File: config.mk
export PLATFORM = ihp-sg13g2
export DESIGN_NAME = instruction_sequencer_flat
export DESIGN_NICKNAME = d
export VERILOG_FILES = /design/src/rtl/cpu6502_pkg.sv /design/src/rtl/instruction_sequencer_if.sv /design/src/rtl/nmi_edge_detector.sv /design/src/rtl/instruction_sequencer.sv /design/src/flat_wrapper.sv
export SDC_FILE = /design/constraint.sdc
export NUM_CORES = 1
export LEC_CHECK = 0
export BUFFER_PORTS_ARGS = -buffer_cell sg13g2_buf_2
export CAP_MARGIN = 20
export CORE_AREA = 22 22 85 88
export CTS_CLUSTER_DIAMETER = 150
export DETAILED_ROUTE_END_ITERATION = 8
export DIE_AREA = 0 0 107 110
export PLACE_DENSITY_LB_ADDON = 0.05
export SYNTH_ARGS = -nofsm -noshare
export SYNTH_HDL_FRONTEND = slang
export SYNTH_SLANG_ARGS = --single-unit
File: constraint.sdc
create_clock -name i_clk -period 1.05 [get_ports i_clk]
set_input_delay 0 -clock i_clk [delete_from_list [all_inputs] [get_ports i_clk]]
set_output_delay 0 -clock i_clk [all_outputs]
set_load 0.05 [all_outputs]
File: src/rtl/cpu6502_pkg.sv
// rtl/cpu6502_pkg.sv - shared 6502 core constants and types
package cpu6502_pkg;

    localparam int TCU_W = 4;
    localparam logic [TCU_W-1:0] TCU_MAX = 4'd7;
    localparam logic [7:0] OP_BRK = 8'h00;

    typedef enum logic [1:0] {
        INT_BRK   = 2'd0,
        INT_IRQ   = 2'd1,
        INT_NMI   = 2'd2,
        INT_RESET = 2'd3
    } int_src_t;

endpackage

File: src/rtl/instruction_sequencer_if.sv
// rtl/instruction_sequencer_if.sv - sequencer bus and decoder-facing signals
interface instruction_sequencer_if;
    import cpu6502_pkg::*;

    logic             i_rdy;
    logic [7:0]       i_data;
    logic [TCU_W-1:0] i_tcu_next;
    logic             i_irq_n;
    logic             i_nmi_n;
    logic             i_p_i;
    logic [7:0]       o_ir;
    logic [TCU_W-1:0] o_tcu;
    logic             o_sync;
    int_src_t         o_int_src;
    logic             o_runaway;

    modport master (
        output i_rdy, i_data, i_tcu_next, i_irq_n, i_nmi_n, i_p_i,
        input  o_ir, o_tcu, o_sync, o_int_src, o_runaway
    );

    modport slave (
        input  i_rdy, i_data, i_tcu_next, i_irq_n, i_nmi_n, i_p_i,
        output o_ir, o_tcu, o_sync, o_int_src, o_runaway
    );

endinterface

File: src/rtl/nmi_edge_detector.sv
// rtl/nmi_edge_detector.sv - latches NMI falling edges until serviced
module nmi_edge_detector (
    input  logic clk,
    input  logic reset_n,
    input  logic nmi_n,
    input  logic service,
    output logic pending
);

    logic nmi_prev;
    logic nmi_pending;

    // A new edge wins over a same-cycle service so it is not lost.
    always_ff @(posedge clk) begin
        if (!reset_n) begin
            nmi_prev    <= 1'b1;
            nmi_pending <= 1'b0;
        end else begin
            nmi_prev <= nmi_n;
            if (nmi_prev && !nmi_n) begin
                nmi_pending <= 1'b1;
            end else if (service) begin
                nmi_pending <= 1'b0;
            end
        end
    end

    assign pending = nmi_pending;

endmodule

File: src/rtl/instruction_sequencer.sv
// rtl/instruction_sequencer.sv - 6502 IR and timing counter feeding the decoder
module instruction_sequencer
    import cpu6502_pkg::*;
(
    input  logic                    i_clk,
    input  logic                    i_reset_n,
    instruction_sequencer_if.slave  bus
);

    logic [7:0]       ir_q, ir_d;
    logic [TCU_W-1:0] tcu_q, tcu_d;
    int_src_t         int_src_q, int_src_d;
    logic             runaway_q, runaway_d;
    logic             nmi_pending;
    logic             nmi_service;
    logic             fetch;

    assign fetch       = bus.i_rdy && (tcu_q == '0);
    assign nmi_service = fetch && nmi_pending;

    nmi_edge_detector u_nmi (
        .clk     (i_clk),
        .reset_n (i_reset_n),
        .nmi_n   (bus.i_nmi_n),
        .service (nmi_service),
        .pending (nmi_pending)
    );

    always_ff @(posedge i_clk) begin
        if (!i_reset_n) begin
            ir_q      <= OP_BRK;
            tcu_q     <= TCU_W'(1);
            int_src_q <= INT_RESET;
            runaway_q <= 1'b0;
        end else begin
            ir_q      <= ir_d;
            tcu_q     <= tcu_d;
            int_src_q <= int_src_d;
            runaway_q <= runaway_d;
        end
    end

    always_comb begin
        ir_d      = ir_q;
        tcu_d     = tcu_q;
        int_src_d = int_src_q;
        runaway_d = runaway_q;
        if (fetch) begin
            tcu_d = TCU_W'(1);
            if (nmi_pending) begin
                ir_d      = OP_BRK;
                int_src_d = INT_NMI;
            end else if (!bus.i_irq_n && !bus.i_p_i) begin
                ir_d      = OP_BRK;
                int_src_d = INT_IRQ;
            end else begin
                ir_d      = bus.i_data;
                int_src_d = INT_BRK;
            end
        end else if (bus.i_rdy) begin
            // Out-of-range requests are trapped to T0 rather than wrapping.
            if (bus.i_tcu_next > TCU_MAX) begin
                tcu_d     = '0;
                runaway_d = 1'b1;
            end else begin
                tcu_d = bus.i_tcu_next;
            end
        end
    end

    assign bus.o_ir      = ir_q;
    assign bus.o_tcu     = tcu_q;
    assign bus.o_int_src = int_src_q;
    assign bus.o_runaway = runaway_q;
    assign bus.o_sync    = (tcu_q == '0);

endmodule
File: src/flat_wrapper.sv
// flat-port wrapper written by rule: the top's interface ports become plain ports
module instruction_sequencer_flat import cpu6502_pkg::*;
  (i_clk, i_reset_n, bus_i_rdy, bus_i_data, bus_i_tcu_next, bus_i_irq_n, bus_i_nmi_n, bus_i_p_i, bus_o_ir, bus_o_tcu, bus_o_sync, bus_o_int_src, bus_o_runaway);
  instruction_sequencer_if bus_i ();
  input  logic i_clk;
  input  logic i_reset_n;
  input wire logic [$bits(bus_i.i_rdy)-1:0] bus_i_rdy;
  input wire logic [$bits(bus_i.i_data)-1:0] bus_i_data;
  input wire logic [$bits(bus_i.i_tcu_next)-1:0] bus_i_tcu_next;
  input wire logic [$bits(bus_i.i_irq_n)-1:0] bus_i_irq_n;
  input wire logic [$bits(bus_i.i_nmi_n)-1:0] bus_i_nmi_n;
  input wire logic [$bits(bus_i.i_p_i)-1:0] bus_i_p_i;
  output wire logic [$bits(bus_i.o_ir)-1:0] bus_o_ir;
  output wire logic [$bits(bus_i.o_tcu)-1:0] bus_o_tcu;
  output wire logic [$bits(bus_i.o_sync)-1:0] bus_o_sync;
  output wire logic [$bits(bus_i.o_int_src)-1:0] bus_o_int_src;
  output wire logic [$bits(bus_i.o_runaway)-1:0] bus_o_runaway;
  assign bus_i.i_rdy = bus_i_rdy;
  assign bus_i.i_data = bus_i_data;
  assign bus_i.i_tcu_next = bus_i_tcu_next;
  assign bus_i.i_irq_n = bus_i_irq_n;
  assign bus_i.i_nmi_n = bus_i_nmi_n;
  assign bus_i.i_p_i = bus_i_p_i;
  assign bus_o_ir = bus_i.o_ir;
  assign bus_o_tcu = bus_i.o_tcu;
  assign bus_o_sync = bus_i.o_sync;
  assign bus_o_int_src = bus_i.o_int_src;
  assign bus_o_runaway = bus_i.o_runaway;
  instruction_sequencer u_core (.i_clk(i_clk), .i_reset_n(i_reset_n), .bus(bus_i));
endmodule
==> run metrics, run 1 <==
status=finished, final reports clean; Cell Pwr Density=630 nW/um2; Yosys cell types=21; initial antenna violation count=0; Worst Hold Launch=bus_i_rdy; tap cells=0; maxcap violations=0; Clock Pin Slew Worst Setup and Hold Paths=0.05 ns; Initial Utilization=36.1%; first-pass GRT wire length=4.87 mm; vias in the first global route=787; Core Region=4040 um2; Mapped Cells=88; multi-input logic area=530 um2; Final Max Tran Viols=0; CTS max path bufs=2; post-route insts no fill=146; mean post-synth cell area=16.6 um2; DRT Metal2 WL=1.98 mm; # DRC=0; Setup Skew=0.00227 ns; Slew @ Worst Pin=0.164 ns; R2R Path End=u_core.bus.o_ir[7]; die height=110 um; slack of the critical path=0.129 ns; # IOs=34; Worst slew margin=93.5%; wire length on Metal4=0 um; post-synthesis register bit count=16; CP required=1.05 ns; worst hold path type=input pin to flop; final period utilization=87.7%; Root Buffer Master=buf_2; Endpoint, Worst Hold=u_core.bus.o_ir[7]; fraction of layout cells with a size suffix above 1=27.4%; WL final=3.21 mm; row count=17; YS warnings=1; Via density=4.73; Area Overhead vs Synth=34.8%; overall global routing resource usage=3.99%; fin crit period=0.921 ns; ant diodes=0; hold depth=3; Arr. time, crit path=0.92 ns; largest net degree at the start of global routing=9; Final setup viols=0; setup TNS=0 ns; WL per Instance=22.0 um; CP Capture Type=output port; clock latency on the worst-skew pair=0.19 ns; routed wl Metal3=1.23 mm; Filler cells=263; total grt overflow=0; Max Clock Freq=1090 MHz; Layout Nets=166; R2R setup slack=0.13 ns; kind of critical path=flop to output port; Die Wd=107 um; static leakage=135 nW; Vias=691; Reg area=784 um2; Max FO, Critical Path=7; synthesized area=1460 um2; H-tree depth=2; sequential share of the synthesized area=53.7%; RSZ-0062 raised after global routing=false; dpl cells=136; Final Hold Vio Count=0; Core Util, Final=48.7%; DP Worst Slack=0.141 ns; Initial DRC Count=36; Tot Pwr=0.00124 W; path depth of the worst reg2reg path=5; postcts setup bufs=0; CTS tree=built; Pre-antenna DRT Iters=3; # clock sinks=16; cts bufs inserted=5; post-DP HPWL=2.61 mm; port bufs=32; die area=11800 um2; routability congestion estimate from global placement=0.484; Antenna Nets Post-Route=0; RR Startpoint=u_core.bus.o_tcu[2]; pins over their fanout limit=0; maximum vdd drop=2.66 mV; Worst setup SP type=flop
==> registers in the layout (all words and copies together), names as in the netlist <==
signal and cells:
u_core.bus.o_int_src 2, u_core.bus.o_ir 8, u_core.bus.o_runaway 1, u_core.u_nmi.pending 1, u_core.bus.o_tcu 3, u_core.u_nmi.nmi_prev 1
==> layer usage <==
layer | GRT usage, % | part of all wire (%)
Metal5 | 0 | 0
Metal4 | 0 | 0
Metal3 | 5.76 | 38
Metal2 | 10.7 | 62
==> where the power goes <==
part	internal [W]	switching, W
registers	0.000834	0.00000973
clock network	0.0000940	0.000132
logic	0.0000672	0.000104
total	0.000996	0.000245
==> final cells by class <==
cell class,count,area share [%]
Sequential cell,16,39.8
Multi-Input combinational cell,56,26.9
Clock buffer,5,2.30
Tie cell,17,6.27
Inverter,5,1.66
Timing Repair Buffer,47,23.0
==> worst max-delay path by stage <==
stage                                   start            endpoint  slack (ns)  depth (start not counted)
after floorplan           u_core.bus.o_tcu[2]  u_core.bus.o_ir[2]        0.08                          6
after global placement    u_core.bus.o_tcu[0]  u_core.bus.o_ir[1]        0.14                          5
after detailed placement  u_core.bus.o_tcu[2]  u_core.bus.o_ir[4]        0.14                          5
after CTS                 u_core.bus.o_tcu[2]          bus_o_sync        0.10                          4
after global routing      u_core.bus.o_tcu[0]  u_core.bus.o_ir[4]        0.04                          5
final                     u_core.bus.o_tcu[2]          bus_o_sync        0.13                          4
==> cells in the mapped netlist, drive strengths merged <==
master	instances	area share, %
dfrbpq	16	54
a21oi	12	7.5
o21ai	12	7.5
nand4	10	7.5
buf	9	6.8
nor2b	9	5.6
inv	5	2.2
nand3	4	2.5
nand2	2	0.99
nand2b	2	1.2
nor2	1	0.50
nor3	1	0.62
or2	1	0.62
or3	1	0.87
or4	1	0.99
tiehi	1	0.50
tielo	1	0.50
==> what timing repair did <==
item / 4_1_cts / 5_1_grt
hold buffers: 5 / 0
gates resized for setup: 0 / 0
hold endpoints to repair: 7 / 0
==> kinds of logic after synthesis <==
kind of cell    count (synthesis)  share of synthesized area [%]
flops                          16                           53.7
simple gates                   32                           21.4
buf+inv                        14                           9.07
other cells                     2                          0.994
compound gates                 24                           14.9
==> cell usage in the layout, fill, tap and decap left out <==
cell | synthesis | layout
a21oi_1 | 12 | 12
buf_1 | 4 | 8
buf_2 | 2 | 38
buf_4 | 2 | 1
dfrbpq_1 | 16 | 16
dlygate4sd3_1 | 0 | 5
inv_1 | 4 | 4
inv_4 | 1 | 1
nand2_1 | 2 | 2
nand2b_1 | 2 | 2
nand3_1 | 4 | 4
nand4_1 | 10 | 10
nor2_1 | 1 | 1
nor2b_1 | 9 | 9
nor3_1 | 1 | 1
o21ai_1 | 12 | 12
or2_1 | 1 | 1
or3_1 | 1 | 1
or4_1 | 1 | 1
tiehi | 1 | 16
tielo | 1 | 1
==> worst max-delay path, stage by stage, from the launching register on <==
cell	delay, ns
dfrbpq_1	0.19
or3_1	0.22
inv_4	0.07
buf_2	0.10
buf_2	0.15
==> stage by stage <==
stage          area, um2  hold WS, ns
2_1_floorplan       1570       0.0654
3_3_place_gp        1840        0.170
3_5_place_dp        1840        0.174
4_1_cts             1970       0.0439
5_1_grt             1970       0.0481
6_report            1970       0.0479
Note: power is estimated with default switching activity, not from simulation.
==> inputs of run 2 (changes only) <==
- PLACE_DENSITY_LB_ADDON: 0.05 -> unset
==> run 2 against run 1 <==
- wire length up 5.1%
- via count up 10%
- critical path depth unchanged
- utilization down 0.36 points
- critical endpoint is now u_core.bus.o_int_src[0]
- largest cell class unchanged
==> run metrics, run 2 (synthesized netlist as in run 1, its figures left out) <==
commonest non-fill, non-tap cells in the layout=buf_2 (38), dfrbpq_1 (16), tiehi (16), a21oi_1 (12), o21ai_1 (12); maxcap violations=0; delay-heaviest family, CP=simple AND/OR/NAND/NOR gates; Die Wd=107 um; multi-input logic area=530 um2; maximum vdd drop=3.30 mV; Clock Power Share=18.2%; path depth of the worst reg2reg path=4; Slowest-stage cell, CP=or4_1; Arr. time, crit path=1.02 ns; Vias=762; R2R setup slack=0.10 ns; port bufs=32; Antenna Nets Post-Route=0; Initial DRC Count=18; first-pass GRT wire length=5.29 mm; largest net degree at the start of global routing=9; vias in the first global route=830; wire length on Metal4=32 um; final period utilization=90.4%; Final Max Tran Viols=0; CP required=1.12 ns; static leakage=137 nW; Reg area=784 um2; Cell Pwr Density=635 nW/um2; H-tree depth=2; # IOs=34; setup TNS=0 ns; RSZ-0062 raised after global routing=false; Area Overhead vs Synth=33.8%; RR Startpoint=u_core.bus.o_tcu[2]; commonest non-fill, non-tap cell in the layout=buf_2; Clock Pin Slew Worst Setup and Hold Paths=0.04 ns; P_sw=0.000248 W; CP Capture Type=flop; Switching Share=20.0%; routed wl Metal3=1.48 mm; Root Buffer Master=buf_2; total grt overflow=0; R2R Path End=u_core.bus.o_int_src[0]; Max FO, Critical Path=8; hold depth=3; Worst slew margin=93.2%; fraction of layout cells with a size suffix above 1=26.9%; die area=11800 um2; Layout Nets=165; initial antenna violation count=0; slowest stage delay, CP=0.22 ns; DRT Metal2 WL=1.86 mm; Levels on crit path=4; post-route insts no fill=145; postcts setup bufs=0; routability congestion estimate from global placement=0.497; # clock sinks=16; die height=110 um; Critical Path, Cell by Cell=or3_1 -> buf_1 -> or4_1 -> nand3_1; WL final=3.38 mm; status=finished, final reports clean; WL per Instance=23.3 um; Slew @ Worst Pin=0.171 ns; combinational power share=13.8%; Seq pwr share=67.9%; post-DP HPWL=2.75 mm; fin crit period=0.949 ns; Max Clock Freq=1050 MHz; Via density=5.26; overall global routing resource usage=4.38%; cts bufs inserted=5; Initial Utilization=36.1%; Setup Skew=0.00718 ns; Final setup viols=0; CTS tree=built; tap cells=0; Setup crit start=u_core.bus.o_tcu[2]; Filler cells=259; worst hold path type=input pin to flop; row count=17; # DRC=0; clock latency on the worst-skew pair=0.19 ns; Final Hold Vio Count=0; CP endpoint=u_core.bus.o_int_src[0]; design internal power=0.000993 W; Pre-antenna DRT Iters=4; ant diodes=0; kind of critical path=flop to flop; pins over their fanout limit=0; Worst setup SP type=flop; Largest register FFs=8; Core Region=4040 um2; CTS max path bufs=2; dpl cells=135; buffer and inverter count on the worst path=1
==> run 2: cell type report <==
cell class	count	area share, %
Tie cell	17	6.31
Inverter	5	1.67
Timing Repair Buffer	46	22.5
Sequential cell	16	40.1
Clock buffer	5	2.32
Multi-Input combinational cell	56	27.1
==> run 2: metrics by stage <==
| stage | util (%) | hold WS (ns) | total power, W | area (um2) | setup WS, ns |
|---|---|---|---|---|---|
| 6_report | 48.4 | 0.0167 | 0.00124 | 1950 | 0.101 |
| 5_1_grt | 48.4 | 0.0188 | 0.00129 | 1950 | 0.0212 |
| 4_1_cts | 47.9 | 0.0103 | 0.00125 | 1940 | 0.0780 |
| 3_5_place_dp | 45.2 | 0.175 | 0.00101 | 1830 | 0.109 |
| 3_3_place_gp | 45.2 | 0.171 | 0.00101 | 1830 | 0.138 |
| 2_1_floorplan | - | 0.0654 | 0.000966 | 1570 | 0.0795 |
==> run 2: repair_timing <==
item / 4_1_cts / 5_1_grt
endpoints found under the setup margin: 0 / 2
endpoints found under the hold margin: 5 / 1
hold buffers: 4 / 1
resized for setup: 0 / 1
==> run 2: power by group through the flow <==
| stage | sequential [W] | clock, W | combinational, W |
|---|---|---|---|
| 5_1_grt | 0.000843 | 0.000259 | 0.000189 |
| 2_1_floorplan | 0.000882 | 0 | 0.0000834 |
| 6_report | 0.000843 | 0.000226 | 0.000172 |
| 4_1_cts | 0.000843 | 0.000235 | 0.000169 |
| 3_5_place_dp | 0.000854 | 0 | 0.000160 |
| 3_3_place_gp | 0.000853 | 0 | 0.000158 |
==> run 2: worst min-delay path by stage <==
| stage | from | to | slack (ns) |
|---|---|---|---|
| final | bus_i_tcu_next[3] | u_core.bus.o_runaway | 0.02 |
| after global routing | bus_i_tcu_next[3] | u_core.bus.o_runaway | 0.02 |
| after CTS | bus_i_tcu_next[2] | u_core.bus.o_tcu[2] | 0.01 |
| after detailed placement | bus_i_nmi_n | u_core.u_nmi.nmi_prev | 0.18 |
| after global placement | bus_i_nmi_n | u_core.u_nmi.nmi_prev | 0.17 |
| after floorplan | i_reset_n | u_core.bus.o_tcu[0] | 0.07 |
==> run 2: layer usage <==
layer	GRT usage (%)	up-vias	share of wire, %
Metal1	-	414	-
Metal2	11.3	338	55
Metal3	6.72	10	44
Metal4	0	0	0.95
Metal5	0	-	0
==> run 2: worst reg2reg max path, stage delays in order (launching register included) <==
cell	delay (ns)
dfrbpq_1	0.20
or3_1	0.20
buf_1	0.17
or4_1	0.22
nand3_1	0.05
==> inputs of run 3 (changes only) <==
- BUFFER_PORTS_ARGS: -buffer_cell sg13g2_buf_2 -> unset
- DONT_BUFFER_PORTS: unset -> 1
- GPL_ROUTABILITY_DRIVEN: unset -> 0
- HOLD_SLACK_MARGIN: unset -> 0.1
==> run 3 against run 2 <==
- register-to-register slack hardly changed
- design area is 0.65% lower
- clock power hardly changed
- combinational power is 3% lower
- die area stayed put
- worst hold slack better by 0.099 ns
- sequential power is 0.9% higher
- utilization is 0.31 points lower
- critical path type is now input pin to flop
- largest cell class unchanged
- largest power group unchanged
- highest routed layer unchanged
==> run metrics, run 3 (synthesized netlist as in run 1, its figures left out) <==
status=finished, final reports clean; total grt overflow=0; largest net degree at the start of global routing=14; WL per Instance=25.5 um; pins over their fanout limit=0; DRT Metal2 WL=1.87 mm; initial antenna violation count=0; R2R setup slack=0.11 ns; maximum vdd drop=2.36 mV; Initial DRC Count=73; worst hold path type=input pin to flop; static leakage=142 nW; row count=17; Critical Path, Cell by Cell=dlygate4sd3_1 -> or2_1 -> dlygate4sd3_1 -> nand4_1 -> a21oi_1; slowest stage delay, CP=0.39 ns; CP Capture Type=flop; port bufs=0; routed wl Metal3=1.54 mm; path depth of the worst reg2reg path=5; die area=11800 um2; vias in the first global route=805; CTS tree=built; commonest non-fill, non-tap cell in the layout=buf_1; Max FO, Critical Path=2; Area Overhead vs Synth=32.9%; most used cell, CP=dlygate4sd3_1; # resized after CTS=0; final period utilization=96.8%; Via density=5.82; commonest non-fill, non-tap cells in the layout=buf_1 (18), dlygate4sd3_1 (17), dfrbpq_1 (16), tiehi (16); wire length on Metal4=66 um; Initial Utilization=36.1%; RR Startpoint=u_core.bus.o_tcu[2]; Setup Skew=0.00404 ns; Design Area, Final=1940 um2; Worst slew margin=90.4%; DR top layer=Metal4; cts bufs inserted=5; # IOs=34; WL final=3.47 mm; Endpoint, Worst Hold=u_core.bus.o_ir[3]; Max Clock Freq=984 MHz; die height=110 um; Core Region=4040 um2; hold depth=3; R2R Path End=u_core.bus.o_ir[4]; CP required=1.11 ns; Largest register FFs=8; # DRC=0; Final Max Tran Viols=0; Clock Pin Slew Worst Setup and Hold Paths=0.05 ns; clock latency on the worst-skew pair=0.19 ns; Final setup viols=0; Final Hold Vio Count=0; ant diodes=0; Die Wd=107 um; CTS max path bufs=2; Filler cells=242; Antenna Nets Post-Route=0; Post-DP Area=1600 um2; post-DP HPWL=2.58 mm; Cell Pwr Density=640 nW/um2; setup TNS=0 ns; combinational power share=13.3%; # clock sinks=16; delay-heaviest family, CP=buffers and inverters; Vias=792; Arr. time, crit path=1.08 ns; RSZ-0062 raised after global routing=false; overall global routing resource usage=4.37%; maxcap violations=0; buffer and inverter count on the worst path=2; Layout Nets=156; fin crit period=1.02 ns; tap cells=0; Worst Hold Launch=bus_i_rdy; Slowest-stage cell, CP=dlygate4sd3_1; Root Buffer Master=buf_2; Pre-antenna DRT Iters=4; P_sw=0.000246 W; fraction of layout cells with a size suffix above 1=5.88%; Clock Power Share=18.2%; H-tree depth=2; Switching Share=19.8%; Seq pwr share=68.5%; kind of critical path=input pin to flop; design internal power=0.000995 W; Slew @ Worst Pin=0.241 ns; Worst setup SP type=input pin; first-pass GRT wire length=5.29 mm
[run 3: how the worst max path moves through the flow]
stage / from / endpoint / slack, ns / depth (start not counted)
floorplan: u_core.bus.o_tcu[2] / u_core.bus.o_ir[2] / 0.08 / 6
global placement: u_core.bus.o_tcu[0] / u_core.bus.o_int_src[0] / 0.17 / 4
detailed placement: u_core.bus.o_tcu[2] / u_core.bus.o_ir[4] / 0.14 / 5
CTS: bus_i_p_i / u_core.bus.o_ir[4] / 0.06 / 5
global route: u_core.bus.o_tcu[2] / bus_o_sync / 0.002 / 4
finish: bus_i_p_i / u_core.bus.o_ir[4] / 0.03 / 5
[run 3: layer usage]
metal	vias up	track usage [%]
Metal1	399	-
Metal5	-	0
Metal4	0	0
Metal2	375	11.0
Metal3	18	6.88
[run 3: what timing repair did]
action                    in CTS  in global routing
setup buffers                  0                  0
hold endpoints to repair      16                  0
hold buffers                  17                  0
[run 3: area by class of cell]
type	instances	area, um2	area share (%)
Clock buffer	5	45.4	2.34
Tie cell	17	123	6.36
Timing Repair Buffer	37	426	22.0
Multi-Input combinational cell	56	530	27.3
Inverter	5	32.7	1.68
Sequential cell	16	784	40.4
[run 3: power groups by stage]
stage	Sequential [W]	Clock [W]	Combinational, W
2_1_floorplan	0.000882	0	0.0000834
3_3_place_gp	0.000862	0	0.000116
3_5_place_dp	0.000862	0	0.000118
4_1_cts	0.000851	0.000236	0.000163
5_1_grt	0.000851	0.000260	0.000181
6_report	0.000851	0.000226	0.000166
[run 3: worst min-delay path, cell delays in order]
cell	delay, ns
inv_1	0.09
o21ai_1	0.12
a21oi_1	0.05
[run 3: per-stage QoR]
| stage | hold WS (ns) | worst slack, ns | std cells | total power (W) | util (%) |
|---|---|---|---|---|---|
| floorplan | 0.0654 | 0.0795 | 103 | 0.000966 | - |
| global route | 0.123 | 0.00173 | 136 | 0.00129 | 48.0 |
| detailed placement | 0.0754 | 0.140 | 112 | 0.000980 | 39.7 |
| global placement | 0.0733 | 0.165 | 112 | 0.000978 | 39.7 |
| finish | 0.115 | 0.0338 | 136 | 0.00124 | 48.0 |
| CTS | 0.110 | 0.0584 | 134 | 0.00125 | 47.7 |
